The PDK used here is ASAP7 with modified .lib files: the timing, capacitance and power values were changed, while the .lef, .gds and wire RC files are unchanged. All results below are for the modified .lib, and differ from what the original PDK gives.

--- config.mk ---
export PLATFORM = asap7
export DESIGN_NAME = nfc_tcnt_seq
export DESIGN_NICKNAME = d
export VERILOG_FILES = /design/src/rtl/nfc_tcnt_seq.sv
export SDC_FILE = /design/constraint.sdc
export NUM_CORES = 1
export LEC_CHECK = 0
export BUFFER_PORTS_ARGS = -buffer_cell BUFx4_ASAP7_75t_R
export CAP_MARGIN = 10
export CORE_ASPECT_RATIO = 1.2
export CORE_MARGIN = 1
export CORE_UTILIZATION = 45
export CORNER = TC
export DETAILED_ROUTE_END_ITERATION = 10
export PLACE_DENSITY_LB_ADDON = 0.3
export SLEW_MARGIN = 20
export SYNTH_ARGS = -nofsm -noshare
export SYNTH_HDL_FRONTEND = slang
export SYNTH_SLANG_ARGS = --single-unit
export TC_NLDM_LIB_FILES = /design/modified/asap7sc7p5t_AO_RVT_TT_nldm_211120.lib /design/modified/asap7sc7p5t_INVBUF_RVT_TT_nldm_220122.lib /design/modified/asap7sc7p5t_OA_RVT_TT_nldm_211120.lib /design/modified/asap7sc7p5t_SIMPLE_RVT_TT_nldm_211120.lib /design/modified/asap7sc7p5t_SEQ_RVT_TT_nldm_220123.lib
export TNS_END_PERCENT = 20
--- constraint.sdc ---
# times in ps, capacitances in fF
create_clock -name clk -period 705 [get_ports clk]
set_clock_uncertainty 20 [all_clocks]
set_input_delay 141 -clock clk [delete_from_list [all_inputs] [get_ports clk]]
set_output_delay 141 -clock clk [all_outputs]
set_load 2 [all_outputs]
--- src/rtl/nfc_tcnt_seq.sv ---
// rtl/nfc_tcnt_seq.sv - phase sequencer for the 3-bit NFC timing counter
// Walks 1..4 programmed phases, each a terminal count repeated rep+1 times.
module nfc_tcnt_seq #(
    parameter int CW    = 3,
    parameter int REP_W = 4
) (
    input  logic               clk,
    input  logic               rst,
    input  logic               start,
    input  logic               abort,
    input  logic [1:0]         cfg_nph,
    input  logic [4*CW-1:0]    cfg_tc,
    input  logic [4*REP_W-1:0] cfg_rep,
    input  logic [CW-1:0]      t_cnt,
    output logic               t_en,
    output logic [CW-1:0]      tconf_c,
    output logic               busy,
    output logic               done,
    output logic [1:0]         phase,
    output logic               tick,
    output logic               err
);

    typedef enum logic [2:0] {
        S_IDLE,
        S_LOAD,
        S_RUN,
        S_GAP,
        S_DONE
    } state_t;

    state_t             state_q, state_d;
    logic [1:0]         phase_q, phase_d;
    logic [REP_W-1:0]   rep_cnt_q, rep_cnt_d;
    logic [CW-1:0]      tconf_q, tconf_d;
    logic               err_q, err_d;
    logic [1:0]         nph_q, nph_d;
    logic [4*CW-1:0]    tc_q, tc_d;
    logic [4*REP_W-1:0] rep_q, rep_d;

    logic [REP_W-1:0]   rep_sel;
    logic [CW-1:0]      tc_nx;
    logic               wrap;

    // Repeat limit of the active phase and terminal count of the phase after it.
    always_comb begin
        rep_sel = rep_q[0 +: REP_W];
        tc_nx   = tc_q[CW +: CW];
        case (phase_q)
            2'd0: begin
                rep_sel = rep_q[0 +: REP_W];
                tc_nx   = tc_q[CW +: CW];
            end
            2'd1: begin
                rep_sel = rep_q[REP_W +: REP_W];
                tc_nx   = tc_q[2*CW +: CW];
            end
            2'd2: begin
                rep_sel = rep_q[2*REP_W +: REP_W];
                tc_nx   = tc_q[3*CW +: CW];
            end
            default: begin
                rep_sel = rep_q[3*REP_W +: REP_W];
                tc_nx   = tc_q[3*CW +: CW];
            end
        endcase
    end

    assign wrap = (state_q == S_RUN) && (t_cnt == tconf_q);

    always_comb begin
        state_d   = state_q;
        phase_d   = phase_q;
        rep_cnt_d = rep_cnt_q;
        tconf_d   = tconf_q;
        err_d     = err_q;
        nph_d     = nph_q;
        tc_d      = tc_q;
        rep_d     = rep_q;

        if (abort) begin
            state_d = S_IDLE;
        end else begin
            case (state_q)
                S_IDLE: begin
                    if (start) begin
                        state_d   = S_LOAD;
                        err_d     = 1'b0;
                        phase_d   = 2'd0;
                        rep_cnt_d = '0;
                        nph_d     = cfg_nph;
                        tc_d      = cfg_tc;
                        rep_d     = cfg_rep;
                        tconf_d   = cfg_tc[CW-1:0];
                    end
                end
                S_LOAD: state_d = S_RUN;
                S_RUN: begin
                    // An overrun value is flagged and never treated as a wrap.
                    if (t_cnt > tconf_q) begin
                        err_d = 1'b1;
                    end
                    if (wrap) begin
                        if (rep_cnt_q != rep_sel) begin
                            rep_cnt_d = rep_cnt_q + REP_W'(1);
                        end else if (phase_q == nph_q) begin
                            state_d = S_DONE;
                        end else begin
                            state_d   = S_GAP;
                            phase_d   = phase_q + 2'd1;
                            rep_cnt_d = '0;
                            tconf_d   = tc_nx;
                        end
                    end
                end
                S_GAP:   state_d = S_RUN;
                S_DONE:  state_d = S_IDLE;
                default: state_d = S_IDLE;
            endcase
        end
    end

    always_ff @(posedge clk or posedge rst) begin
        if (rst) begin
            state_q   <= S_IDLE;
            phase_q   <= 2'd0;
            rep_cnt_q <= '0;
            tconf_q   <= '0;
            err_q     <= 1'b0;
            nph_q     <= 2'd0;
            tc_q      <= '0;
            rep_q     <= '0;
        end else begin
            state_q   <= state_d;
            phase_q   <= phase_d;
            rep_cnt_q <= rep_cnt_d;
            tconf_q   <= tconf_d;
            err_q     <= err_d;
            nph_q     <= nph_d;
            tc_q      <= tc_d;
            rep_q     <= rep_d;
        end
    end

    assign t_en    = (state_q == S_RUN);
    assign busy    = (state_q == S_LOAD) || (state_q == S_RUN) || (state_q == S_GAP);
    assign done    = (state_q == S_DONE);
    assign tick    = wrap;
    assign tconf_c = tconf_q;
    assign phase   = phase_q;
    assign err     = err_q;

endmodule

--- asap7_excerpts/config.mk ---
# From asap7/config.mk (excerpt)
# The design's config.mk overrides what is set with ?=.
export DONT_USE_CELLS          = *x1p*_ASAP7* *xp*_ASAP7*
export DONT_USE_CELLS          += SDF* ICG*
export IO_PLACER_H             ?= M4
export IO_PLACER_V             ?= M5
export MIN_ROUTING_LAYER       ?= M2
export MIN_CLK_ROUTING_LAYER   ?= M4
export MAX_ROUTING_LAYER       ?= M7
--- asap7_excerpts/tech.lef ---
# From asap7/lef/asap7_tech_1x_201209.lef (excerpt)
LAYER M1
  TYPE ROUTING ;
  DIRECTION VERTICAL ;
  PITCH 0.036 ;
  WIDTH 0.018 ;
END M1
LAYER M2
  TYPE ROUTING ;
  DIRECTION HORIZONTAL ;
  WIDTH 0.018 ;
  PITCH 0.045 0.036 ;
END M2
LAYER M3
  TYPE ROUTING ;
  DIRECTION VERTICAL ;
  PITCH 0.036 ;
  WIDTH 0.018 ;
END M3
LAYER M4
  TYPE ROUTING ;
  DIRECTION HORIZONTAL ;
  PITCH 0.048 ;
  WIDTH 0.024 ;
END M4
LAYER M5
  TYPE ROUTING ;
  DIRECTION VERTICAL ;
  PITCH 0.048 ;
  WIDTH 0.024 ;
END M5
LAYER M6
  TYPE ROUTING ;
  DIRECTION HORIZONTAL ;
  PITCH 0.064 ;
  WIDTH 0.032 ;
END M6
LAYER M7
  TYPE ROUTING ;
  DIRECTION VERTICAL ;
  PITCH 0.064 ;
  WIDTH 0.032 ;
  TYPE ROUTING ;
  DIRECTION VERTICAL ;
END M7
# From asap7/lef/asap7sc7p5t_28_R_1x_220121a.lef (excerpt)
SITE asap7sc7p5t
  CLASS CORE ;
  SIZE 0.054 BY 0.270 ;
END asap7sc7p5t
--- asap7_excerpts/setRC.tcl ---
# From asap7/setRC.tcl (excerpt)
# Resistance in kohm and capacitance in fF, per um of wire. Final timing uses extracted values instead.
set_layer_rc -layer M2 -resistance 4.62311E-02 -capacitance 1.84542E-01
set_layer_rc -layer M3 -resistance 3.63251E-02 -capacitance 1.53955E-01
set_layer_rc -layer M4 -resistance 2.03083E-02 -capacitance 1.89434E-01
set_layer_rc -layer M5 -resistance 1.93005E-02 -capacitance 1.71593E-01
set_layer_rc -layer M6 -resistance 1.18619E-02 -capacitance 1.76146E-01
set_layer_rc -layer M7 -resistance 1.25311E-02 -capacitance 1.47030E-01
set_wire_rc -signal -resistance 3.23151E-02 -capacitance 1.73323E-01
set_wire_rc -clock -resistance 5.13971E-02 -capacitance 1.44549E-01
--- asap7_excerpts/modified/cells.lib ---
/* modified .lib (not the original values) */
/* An excerpt, not the whole library; the values are the modified ones that the flow read. Cells:
   for some kinds of gate, the type with the most total area after synthesis. Some cells of the
   worst setup path after layout are included. Delay tables are given for some arcs of that path,
   cut to the rows and columns near its slews and loads. Of an arc's conditions, only those that set
   its delay on the path are kept. The other tables are samples, cut to their first index points.
   Units and nominal conditions, the same in each file, are given once. Everything else is left out.
   */
/* /design/modified/asap7sc7p5t_AO_RVT_TT_nldm_211120.lib (modified) */
library (asap7sc7p5t_AO_RVT_TT_nldm_211120) {
  delay_model : table_lookup;
  capacitive_load_unit (1,ff);
  leakage_power_unit : "1pW";
  time_unit : "1ps";
  voltage_unit : "1V";
  input_threshold_pct_fall : 50;
  input_threshold_pct_rise : 50;
  nom_voltage : 0.7;
  output_threshold_pct_fall : 50;
  output_threshold_pct_rise : 50;
  slew_lower_threshold_pct_fall : 10;
  slew_lower_threshold_pct_rise : 10;
  slew_upper_threshold_pct_fall : 90;
  slew_upper_threshold_pct_rise : 90;
  lu_table_template (delay_template_7x7_x1) {
    variable_1 : input_net_transition;
    variable_2 : total_output_net_capacitance;
  }
  cell (AOI21x1_ASAP7_75t_R) {
    area : 0.11664;
    leakage_power () {
      value : 118.072;
    }
    pin (Y) {
      direction : output;
      function : "(!A1 * !B) + (!A2 * !B)";
      timing () {
        related_pin : "A1";
        timing_sense : negative_unate;
        timing_type : combinational;
        cell_rise (delay_template_7x7_x1) {
          index_1 ("5, 10");
          index_2 ("0.36, 0.72");
          values ( \
            "4.85215, 5.75957", \
            "5.59279, 6.49159" \
          );
        }
      }
    }
    pin (A1) {
      direction : input;
      capacitance : 1.16815;
    }
    pin (A2) {
      direction : input;
      capacitance : 1.01145;
    }
    pin (B) {
      direction : input;
      capacitance : 1.19109;
    }
  }
}
/* /design/modified/asap7sc7p5t_INVBUF_RVT_TT_nldm_220122.lib (modified) */
library (asap7sc7p5t_INVBUF_RVT_TT_nldm_211120) {
  lu_table_template (delay_template_7x7_x1) {
    variable_1 : input_net_transition;
    variable_2 : total_output_net_capacitance;
  }
  cell (BUFx2_ASAP7_75t_R) {
    area : 0.0729;
    leakage_power () {
      value : 212.825;
    }
    pin (Y) {
      direction : output;
      function : "A";
    }
    pin (A) {
      direction : input;
      capacitance : 0.539622;
    }
  }
  cell (BUFx4_ASAP7_75t_R) {
    area : 0.10206;
    pin (Y) {
      direction : output;
      function : "A";
      timing () {
        related_pin : "A";
        timing_sense : positive_unate;
        timing_type : combinational;
        cell_rise (delay_template_7x7_x1) {
          index_1 ("5, 10");
          index_2 ("2.88, 5.76, 11.52");
          values ( \
            "27.5601, 31.9969, 39.5664", \
            "29.4742, 34.1059, 41.5684" \
          );
        }
        cell_fall (delay_template_7x7_x1) {
          index_1 ("5, 10, 20");
          index_2 ("2.88, 5.76");
          values ( \
            "30.4318, 34.6616", \
            "32.3572, 36.5624", \
            "36.5081, 40.7278" \
          );
        }
      }
    }
    pin (A) {
      direction : input;
      capacitance : 0.544139;
    }
  }
  cell (INVx1_ASAP7_75t_R) {
    area : 0.04374;
    leakage_power () {
      value : 58.8326;
    }
    pin (Y) {
      direction : output;
      function : "!A";
      timing () {
        related_pin : "A";
        timing_sense : negative_unate;
        timing_type : combinational;
        cell_rise (delay_template_7x7_x1) {
          index_1 ("5, 10");
          index_2 ("0.72, 1.44, 2.88");
          values ( \
            "4.3515, 6.19999, 9.81256", \
            "5.4806, 7.31802, 10.9071" \
          );
        }
      }
    }
    pin (A) {
      direction : input;
      capacitance : 0.582732;
    }
  }
}
/* /design/modified/asap7sc7p5t_OA_RVT_TT_nldm_211120.lib (modified) */
library (asap7sc7p5t_OA_RVT_TT_nldm_211120) {
  lu_table_template (delay_template_7x7_x1) {
    variable_1 : input_net_transition;
    variable_2 : total_output_net_capacitance;
  }
  power_lut_template (power_template_7x7_x1) {
    variable_1 : input_transition_time;
    variable_2 : total_output_net_capacitance;
  }
  cell (OA21x2_ASAP7_75t_R) {
    area : 0.10206;
    leakage_power () {
      value : 172.487;
    }
    pin (Y) {
      direction : output;
      function : "(A1 * B) + (A2 * B)";
      timing () {
        related_pin : "A1";
        timing_sense : positive_unate;
        timing_type : combinational;
        cell_rise (delay_template_7x7_x1) {
          index_1 ("5, 10");
          index_2 ("1.44, 2.88");
          values ( \
            "14.5141, 17.0518", \
            "15.5606, 18.0966" \
          );
        }
      }
      internal_power () {
        related_pin : "B";
        when : "(!A1 * A2)";
        rise_power (power_template_7x7_x1) {
          index_1 ("5, 10");
          index_2 ("1.44, 2.88");
          values ( \
            "0.217973, 0.228506", \
            "0.213326, 0.223542" \
          );
        }
      }
    }
    pin (A1) {
      direction : input;
      capacitance : 0.621246;
    }
    pin (A2) {
      direction : input;
      capacitance : 0.655078;
    }
    pin (B) {
      direction : input;
      capacitance : 0.641372;
    }
  }
}
/* /design/modified/asap7sc7p5t_SIMPLE_RVT_TT_nldm_211120.lib (modified) */
library (asap7sc7p5t_SIMPLE_RVT_TT_nldm_211120) {
  lu_table_template (delay_template_7x7_x1) {
    variable_1 : input_net_transition;
    variable_2 : total_output_net_capacitance;
  }
  power_lut_template (power_template_7x7_x1) {
    variable_1 : input_transition_time;
    variable_2 : total_output_net_capacitance;
  }
  cell (AND2x2_ASAP7_75t_R) {
    area : 0.08748;
    leakage_power () {
      value : 164.765;
    }
    pin (Y) {
      direction : output;
      function : "(A * B)";
      timing () {
        related_pin : "A";
        timing_sense : positive_unate;
        timing_type : combinational;
        cell_rise (delay_template_7x7_x1) {
          index_1 ("10, 20, 40, 80");
          index_2 ("1.44, 2.88");
          values ( \
            "13.5491, 15.8938", \
            "15.0643, 17.405", \
            "17.5556, 19.9354", \
            "21.1348, 23.6166" \
          );
        }
      }
    }
    pin (A) {
      direction : input;
      capacitance : 0.434993;
    }
    pin (B) {
      direction : input;
      capacitance : 0.47369;
    }
  }
  cell (AND3x1_ASAP7_75t_R) {
    area : 0.08748;
    pin (Y) {
      direction : output;
      function : "(A * B * C)";
      timing () {
        related_pin : "A";
        timing_sense : positive_unate;
        timing_type : combinational;
        cell_rise (delay_template_7x7_x1) {
          index_1 ("5, 10, 20");
          index_2 ("2.88, 5.76");
          values ( \
            "20.9002, 28.5475", \
            "21.725, 29.4216", \
            "23.5573, 31.2382" \
          );
        }
      }
    }
    pin (A) {
      direction : input;
      capacitance : 0.53078;
    }
    pin (B) {
      direction : input;
      capacitance : 0.497714;
    }
    pin (C) {
      direction : input;
      capacitance : 0.497061;
    }
  }
  cell (MAJx2_ASAP7_75t_R) {
    area : 0.13122;
    leakage_power () {
      value : 253.667;
    }
    pin (Y) {
      direction : output;
      function : "(A * B) + (A * C) + (B * C)";
      timing () {
        related_pin : "A";
        timing_sense : positive_unate;
        timing_type : combinational;
        cell_rise (delay_template_7x7_x1) {
          index_1 ("5, 10");
          index_2 ("1.44, 2.88");
          values ( \
            "13.302, 15.6624", \
            "14.2074, 16.5631" \
          );
        }
      }
    }
    pin (A) {
      direction : input;
      capacitance : 0.466142;
    }
    pin (B) {
      direction : input;
      capacitance : 0.879614;
    }
    pin (C) {
      direction : input;
      capacitance : 0.748028;
    }
  }
  cell (NAND2x1_ASAP7_75t_R) {
    area : 0.08748;
    leakage_power () {
      value : 76.6378;
    }
    pin (Y) {
      direction : output;
      function : "(!A) + (!B)";
      timing () {
        related_pin : "A";
        timing_sense : negative_unate;
        timing_type : combinational;
        cell_rise (delay_template_7x7_x1) {
          index_1 ("5, 10");
          index_2 ("0.72, 1.44, 2.88");
          values ( \
            "9.6507, 12.4074, 17.7842", \
            "11.246, 14.0932, 19.4521" \
          );
        }
      }
      internal_power () {
        related_pin : "B";
        rise_power (power_template_7x7_x1) {
          index_1 ("5, 10, 20");
          index_2 ("0.72, 1.44");
          values ( \
            "0.16675, 0.173383", \
            "0.16019, 0.165387", \
            "0.1537, 0.157654" \
          );
        }
      }
    }
    pin (A) {
      direction : input;
      capacitance : 0.910968;
    }
    pin (B) {
      direction : input;
      capacitance : 0.911105;
    }
  }
  cell (NOR2x1_ASAP7_75t_R) {
    area : 0.08748;
    leakage_power () {
      value : 74.6771;
    }
    pin (Y) {
      direction : output;
      function : "(!A * !B)";
      timing () {
        related_pin : "A";
        timing_sense : negative_unate;
        timing_type : combinational;
        cell_rise (delay_template_7x7_x1) {
          index_1 ("5, 10");
          index_2 ("0.72, 1.44");
          values ( \
            "10.7305, 13.9744", \
            "12.469, 15.7384" \
          );
        }
      }
    }
    pin (A) {
      direction : input;
      capacitance : 0.791074;
    }
    pin (B) {
      direction : input;
      capacitance : 0.803572;
    }
  }
  cell (OR2x2_ASAP7_75t_R) {
    area : 0.08748;
    leakage_power () {
      value : 109.636;
    }
    pin (Y) {
      direction : output;
      function : "(A) + (B)";
      timing () {
        related_pin : "A";
        timing_sense : positive_unate;
        timing_type : combinational;
        cell_rise (delay_template_7x7_x1) {
          index_1 ("5, 10, 20");
          index_2 ("1.44, 2.88");
          values ( \
            "14.3914, 17.0155", \
            "15.7636, 18.4002", \
            "18.3828, 20.9853" \
          );
        }
      }
    }
    pin (A) {
      direction : input;
      capacitance : 0.440844;
    }
    pin (B) {
      direction : input;
      capacitance : 0.453065;
    }
  }
  cell (TIEHIx1_ASAP7_75t_R) {
    area : 0.04374;
    leakage_power () {
      value : 0.990821;
    }
    pin (H) {
      direction : output;
      function : "1";
    }
  }
  cell (XNOR2x2_ASAP7_75t_R) {
    area : 0.16038;
    leakage_power () {
      value : 326.421;
    }
    pin (Y) {
      direction : output;
      function : "(A * B) + (!A * !B)";
    }
    pin (A) {
      direction : input;
      capacitance : 0.719765;
    }
    pin (B) {
      direction : input;
      capacitance : 0.695858;
    }
  }
  cell (XOR2x2_ASAP7_75t_R) {
    area : 0.16038;
    pin (Y) {
      direction : output;
      function : "(A * !B) + (!A * B)";
      timing () {
        related_pin : "B";
        timing_sense : negative_unate;
        timing_type : combinational;
        when : "A";
        cell_rise (delay_template_7x7_x1) {
          index_1 ("5, 10, 20");
          index_2 ("1.44, 2.88");
          values ( \
            "32.2092, 35.9616", \
            "33.9322, 37.6848", \
            "37.362, 41.1142" \
          );
        }
      }
    }
    pin (A) {
      direction : input;
      capacitance : 0.681419;
    }
    pin (B) {
      direction : input;
      capacitance : 0.719303;
    }
  }
}
/* /design/modified/asap7sc7p5t_SEQ_RVT_TT_nldm_220123.lib (modified) */
library (asap7sc7p5t_SEQ_RVT_TT_nldm_220123) {
  lu_table_template (delay_template_7x7) {
    variable_1 : input_net_transition;
    variable_2 : total_output_net_capacitance;
  }
  power_lut_template (passive_power_template_7x1) {
    variable_1 : input_transition_time;
  }
  cell (DFFASRHQNx1_ASAP7_75t_R) {
    area : 0.37908;
    leakage_power () {
      value : 262.585;
    }
    pin (QN) {
      direction : output;
      function : "IQN";
      timing () {
        related_pin : "CLK";
        timing_sense : non_unate;
        timing_type : rising_edge;
        cell_rise (delay_template_7x7) {
          index_1 ("5, 10, 20");
          index_2 ("0.72, 1.44");
          values ( \
            "42.0545, 46.3075", \
            "43.4688, 47.7204", \
            "46.2202, 50.486" \
          );
        }
      }
    }
    pin (CLK) {
      direction : input;
      capacitance : 0.486044;
      internal_power () {
        when : "(!D * !RESETN * !SETN * !QN)";
        rise_power (passive_power_template_7x1) {
          index_1 ("5, 10");
          values ( \
            "0.213611, 0.211286" \
          );
        }
      }
    }
    pin (D) {
      direction : input;
      capacitance : 0.589763;
    }
    pin (RESETN) {
      direction : input;
      capacitance : 0.776779;
    }
    pin (SETN) {
      direction : input;
      capacitance : 1.13342;
    }
    ff (IQN,IQNN) {
      clear : "!SETN";
      clocked_on : "CLK";
      next_state : "!D";
      preset : "!RESETN";
    }
  }
}
# results with the modified .lib
[The excerpt's cells in the synthesized netlist]
Cells by type
  DFFASRHQNx1: number 40, area of all instances 15.163 µm²
  OA21x2: number 30, area of all instances 3.062 µm²
  NAND2x1: number 30, area of all instances 2.624 µm²
  INVx1: number 28, area of all instances 1.225 µm²
  AND2x2: number 11, area of all instances 0.962 µm²
  OR2x2: number 10, area of all instances 0.875 µm²
  AOI21x1: number 7, area of all instances 0.816 µm²
  XNOR2x2: number 5, area of all instances 0.802 µm²
  NOR2x1: number 8, area of all instances 0.700 µm²
  BUFx2: number 8, area of all instances 0.583 µm²
  AND3x1: number 6, area of all instances 0.525 µm²
  XOR2x2: number 3, area of all instances 0.481 µm²
  MAJx2: number 1, area of all instances 0.131 µm²
  TIEHIx1: number 1, area of all instances 0.044 µm²
  types not in the excerpt (18): number 54, area of all instances 5.992 µm²
  all cells: number 242, area of all instances 33.986 µm²

[Cell delays on the worst setup path of the routed design]
With extracted wires. A load is pins plus wire; the timer also models wire resistance, so a delay can differ from the table's value at that load.
Start of the path
  path kind: in2out
  input arrival: 141.0 ps
Arcs
  BUFx4: timing arc A to Y, edges fall to fall, wire delay to the input 0.0 ps, input slew 0.1 ps, fanout 4, load 3.33 fF, cell delay 29.1 ps, output arrival 170.1 ps
  XOR2x2: timing arc B to Y, edges fall to rise, wire delay to the input 0.4 ps, input slew 16.2 ps, fanout 1, load 0.61 fF, cell delay 33.9 ps, output arrival 204.5 ps
  AND3x1: timing arc A to Y, edges rise to rise, wire delay to the input 0.0 ps, input slew 9.4 ps, fanout 6, load 5.12 fF, cell delay 27.3 ps, output arrival 231.8 ps
  AND2x2: timing arc A to Y, edges rise to rise, wire delay to the input 0.2 ps, input slew 33.8 ps, fanout 1, load 0.63 fF, cell delay 15.4 ps, output arrival 247.5 ps
  BUFx4: timing arc A to Y, edges rise to rise, wire delay to the input 0.0 ps, input slew 6.4 ps, fanout 1, load 2.16 fF, cell delay 26.9 ps, output arrival 274.4 ps
End of the path
  arrival: 274.7 ps
  data required time: 544.0 ps
  slack: 269.3 ps

# results with the modified .lib
==> results.rst <==
.. list-table::
   :header-rows: 1

   * - Metric
     - Value
   * - Endpoint class of the critical path
     - output pin
   * - Portion of the post-synthesis area used by sequential elements
     - 44.6%
   * - Top flip-flop cell by instance count after synthesis
     - DFFASRHQNx1
   * - Gate count of the mapped netlist
     - around 240
   * - Detailed-route wire length
     - about 600 um
   * - Number of global-route vias before repair
     - 2243
   * - Area after DPL
     - 41.3 um^2
   * - GRT overflow
     - 0
   * - Area fraction of the dominant cell type after synthesis
     - between 40% and 50%
   * - Maximum clock frequency
     - 2300 MHz
   * - Global-route wire length before repair
     - about 990 um
   * - Most numerous cell types in the synthesized netlist
     - DFFASRHQNx1 (40), NAND2x1 (30), OA21x2 (30)
   * - Layout cell share with drive strength beyond 1
     - between 30% and 40%
   * - Shortest clock period the worst path allows after layout
     - ~440 ps
   * - Vias
     - 2352
   * - Register bit count reported by yosys
     - 40
   * - Static leakage
     - roughly 32 nW
   * - Die area
     - 114 um^2
   * - Diode insertion count for antenna repair
     - 0
   * - Setup slack, reg-to-reg
     - 381 ps
   * - CTS tree
     - done
   * - Post-Synthesis Cell Area
     - 34.0 um^2
   * - Clock sinks
     - 40
   * - CTS Buffer Depth
     - 2
   * - Average cell area after synthesis
     - 0.140 um^2
   * - GRT Total Usage
     - under 10%
   * - Top-Level Pins
     - 47
   * - Worst slew margin relative to its limit
     - 30.6%
   * - Power density over the cells
     - 7150 nW/um^2
   * - Clock tree root buffer cell
     - BUFx2
   * - Area delta synth->final
     - 23.0%
   * - Pin count of the biggest net entering global routing
     - 41
   * - IO buf count
     - 46
   * - Result of the run
     - complete, no violations
   * - Number of detailed-routing iterations run before antenna repair
     - 4
   * - # H-tree levels
     - 2
   * - Final number of hold-violating endpoints
     - 0
   * - Total negative slack
     - 0 ps
   * - Setup repair after global routing missed its margin
     - false
   * - Period Utilization, post-route
     - about three fifths
   * - M4 routed wirelength
     - 41 um
   * - WL M3
     - 296 um
   * - Reg2Reg Depth
     - 7
   * - Data arrival, critical path
     - roughly 270 ps
   * - Number of buffers inserted to repair setup after CTS
     - 0
   * - Final Setup Violations
     - 0
   * - Transition time of the tightest slew-check pin
     - 222 ps
   * - Post-route M2 wirelength
     - 217 um
   * - Largest cells by area after synthesis
     - DFFASRHQNx1 (45%), OA21x2 (9.0%), NAND2x1 (7.7%), OA211x2 (4.1%), INVx1 (3.6%)
   * - Number of max-capacitance violations reported
     - 0
   * - Worst hold-check path type
     - reg2reg
   * - Reg-to-reg critical path startpoint
     - phase[0]$_DFFE_PP0P_
   * - Source of the critical timing path
     - t_cnt[2]
   * - Crit path launch type
     - input port
   * - Starting density of the core
     - between 40% and 50%
   * - Clk slew on worst S/H paths
     - 40 ps
   * - DR WL/cell
     - 1.51 um
   * - Post-DP HPWL
     - between 400 and 500 um
   * - Area of the core
     - 72.4 um^2
   * - Synthesis warning total
     - 1
   * - Leading cell type by number of instances after synthesis
     - DFFASRHQNx1
   * - Chip Height
     - 11.5 um
   * - Max-slew violations
     - 0
   * - Number of vias per cell
     - 6.02
   * - TritonCTS buffer count
     - 5
   * - Clock Latency Late Sink
     - between 60 and 70 ps
   * - Post-synthesis cell type count
     - 32
   * - Cell row count
     - 34
   * - Routability-driven placement congestion ratio
     - around 0.54
   * - Cts-stage hold buffer count
     - 0
   * - Non-Filler Cell Area, Final
     - 41.8 um^2
   * - Worst vdd ir
     - about 0.0015 V
   * - CP Data Required Time
     - 544 ps
   * - Biggest area consumer among synthesized cells
     - DFFASRHQNx1
   * - Maximum net fanout on the critical path
     - 6
   * - CP endpoint
     - tick
   * - Number of violations reported at the end of detailed-routing iteration 0
     - 63
   * - Remaining antenna violation count
     - 0
   * - Number of nets in the layout
     - 360
   * - Post-Route Hold Slack
     - 29.9 ps
   * - Post-synthesis async set-or-reset flop share
     - 100%
   * - Die span in x
     - 9.93 um
   * - Crit path kind
     - in2out
   * - Post-cts repair resize count
     - 0
   * - Worst reg2reg path endpoint
     - phase[1]$_DFFE_PP0P_
   * - Drt drc
     - 0
   * - Worst Hold Path Cells
     - 2
-- worst min path at each step --
stage,startpoint,endpoint,slack [ps]
floorplan,rep_q[1]$_DFFE_PP0P_,rep_q[1]$_DFFE_PP0P_,32
global placement,tc_q[6]$_DFFE_PP0P_,tc_q[6]$_DFFE_PP0P_,33
detailed placement,rep_q[1]$_DFFE_PP0P_,rep_q[1]$_DFFE_PP0P_,32
CTS,rep_q[13]$_DFFE_PP0P_,rep_q[13]$_DFFE_PP0P_,30
global route,tc_q[8]$_DFFE_PP0P_,tc_q[8]$_DFFE_PP0P_,31
finish,tc_q[7]$_DFFE_PP0P_,tc_q[7]$_DFFE_PP0P_,30
-- placed cells by master (no fill, tap or decap), types with 8 or more instances in the layout --
master | netlist | final
OA21x2 | 30 | 30
TIEHIx1 | 1 | 40
AND2x2 | 11 | 11
INVx1 | 28 | 28
OR2x2 | 10 | 10
NAND2x1 | 30 | 30
BUFx4 | 0 | 46
DFFASRHQNx1 | 40 | 40
OR3x1 | 10 | 10
NOR2x1 | 8 | 8
OA211x2 | 12 | 12
-- layout make-up --
type	instances	area [um^2]
inverter	29	1.28
multi-input combinational	160	16.3
clock buffer	6	0.437
timing repair buffer	47	4.78
sequential	40	15.2
fill	428	30.6
tap	68	1.98
tie	40	1.75
clock inverter	1	0.0729
-- kinds of logic (layout without fill, tap and decap cells) --
group,after synthesis,in the layout,synth area share (%)
adder cells (fa/ha/maj),1,1,0.386
flip-flops,40,40,44.6
AND/OR/NAND/NOR,84,84,22.3
XOR/XNOR,9,9,4.29
buffers and inverters,41,83,7.21
other,1,40,0.129
AO/OA/AOI/OAI,66,66,21.1
-- where the power goes --
part	internal, mW	switching [mW]	total, mW
sequential	0.0870	0.0219	0.109
clock	0.00869	0.0217	0.0303
combinational	0.0899	0.0696	0.160
total	0.186	0.113	0.299
-- registers in the layout, indices dropped and copies added (netlist names) --
name / count
rep_q: 16
tc_q: 9
err: 1
phase: 2
tconf_c: 3
rep_cnt_q: 4
nph_q: 2
state_q: 3
-- worst max-delay path: stages --
cell and delay, ps:
BUFx4 29, XOR2x2 34, AND3x1 27, AND2x2 15, BUFx4 27
-- per-stage QoR --
step	total power, mW	cells	setup WS [ps]	utilization [%]
final	0.299	391	269	57.8
after global routing	0.311	391	267	57.8
after CTS	0.300	391	270	57.8
after detailed placement	0.270	384	270	57.1
after global placement	0.269	384	272	57.1
after floorplan	0.247	281	331	-
-- layer usage --
metal	vias to the layer above	GRT usage, %	share of wire (%)
M5	0	3.08	5.8
M6	0	0	0
M3	105	12.6	50
M1	935	-	-
M7	-	0	0
M4	34	2.28	6.9
M2	1278	14.6	37
Note: power is estimated with default switching activity, not from simulation.
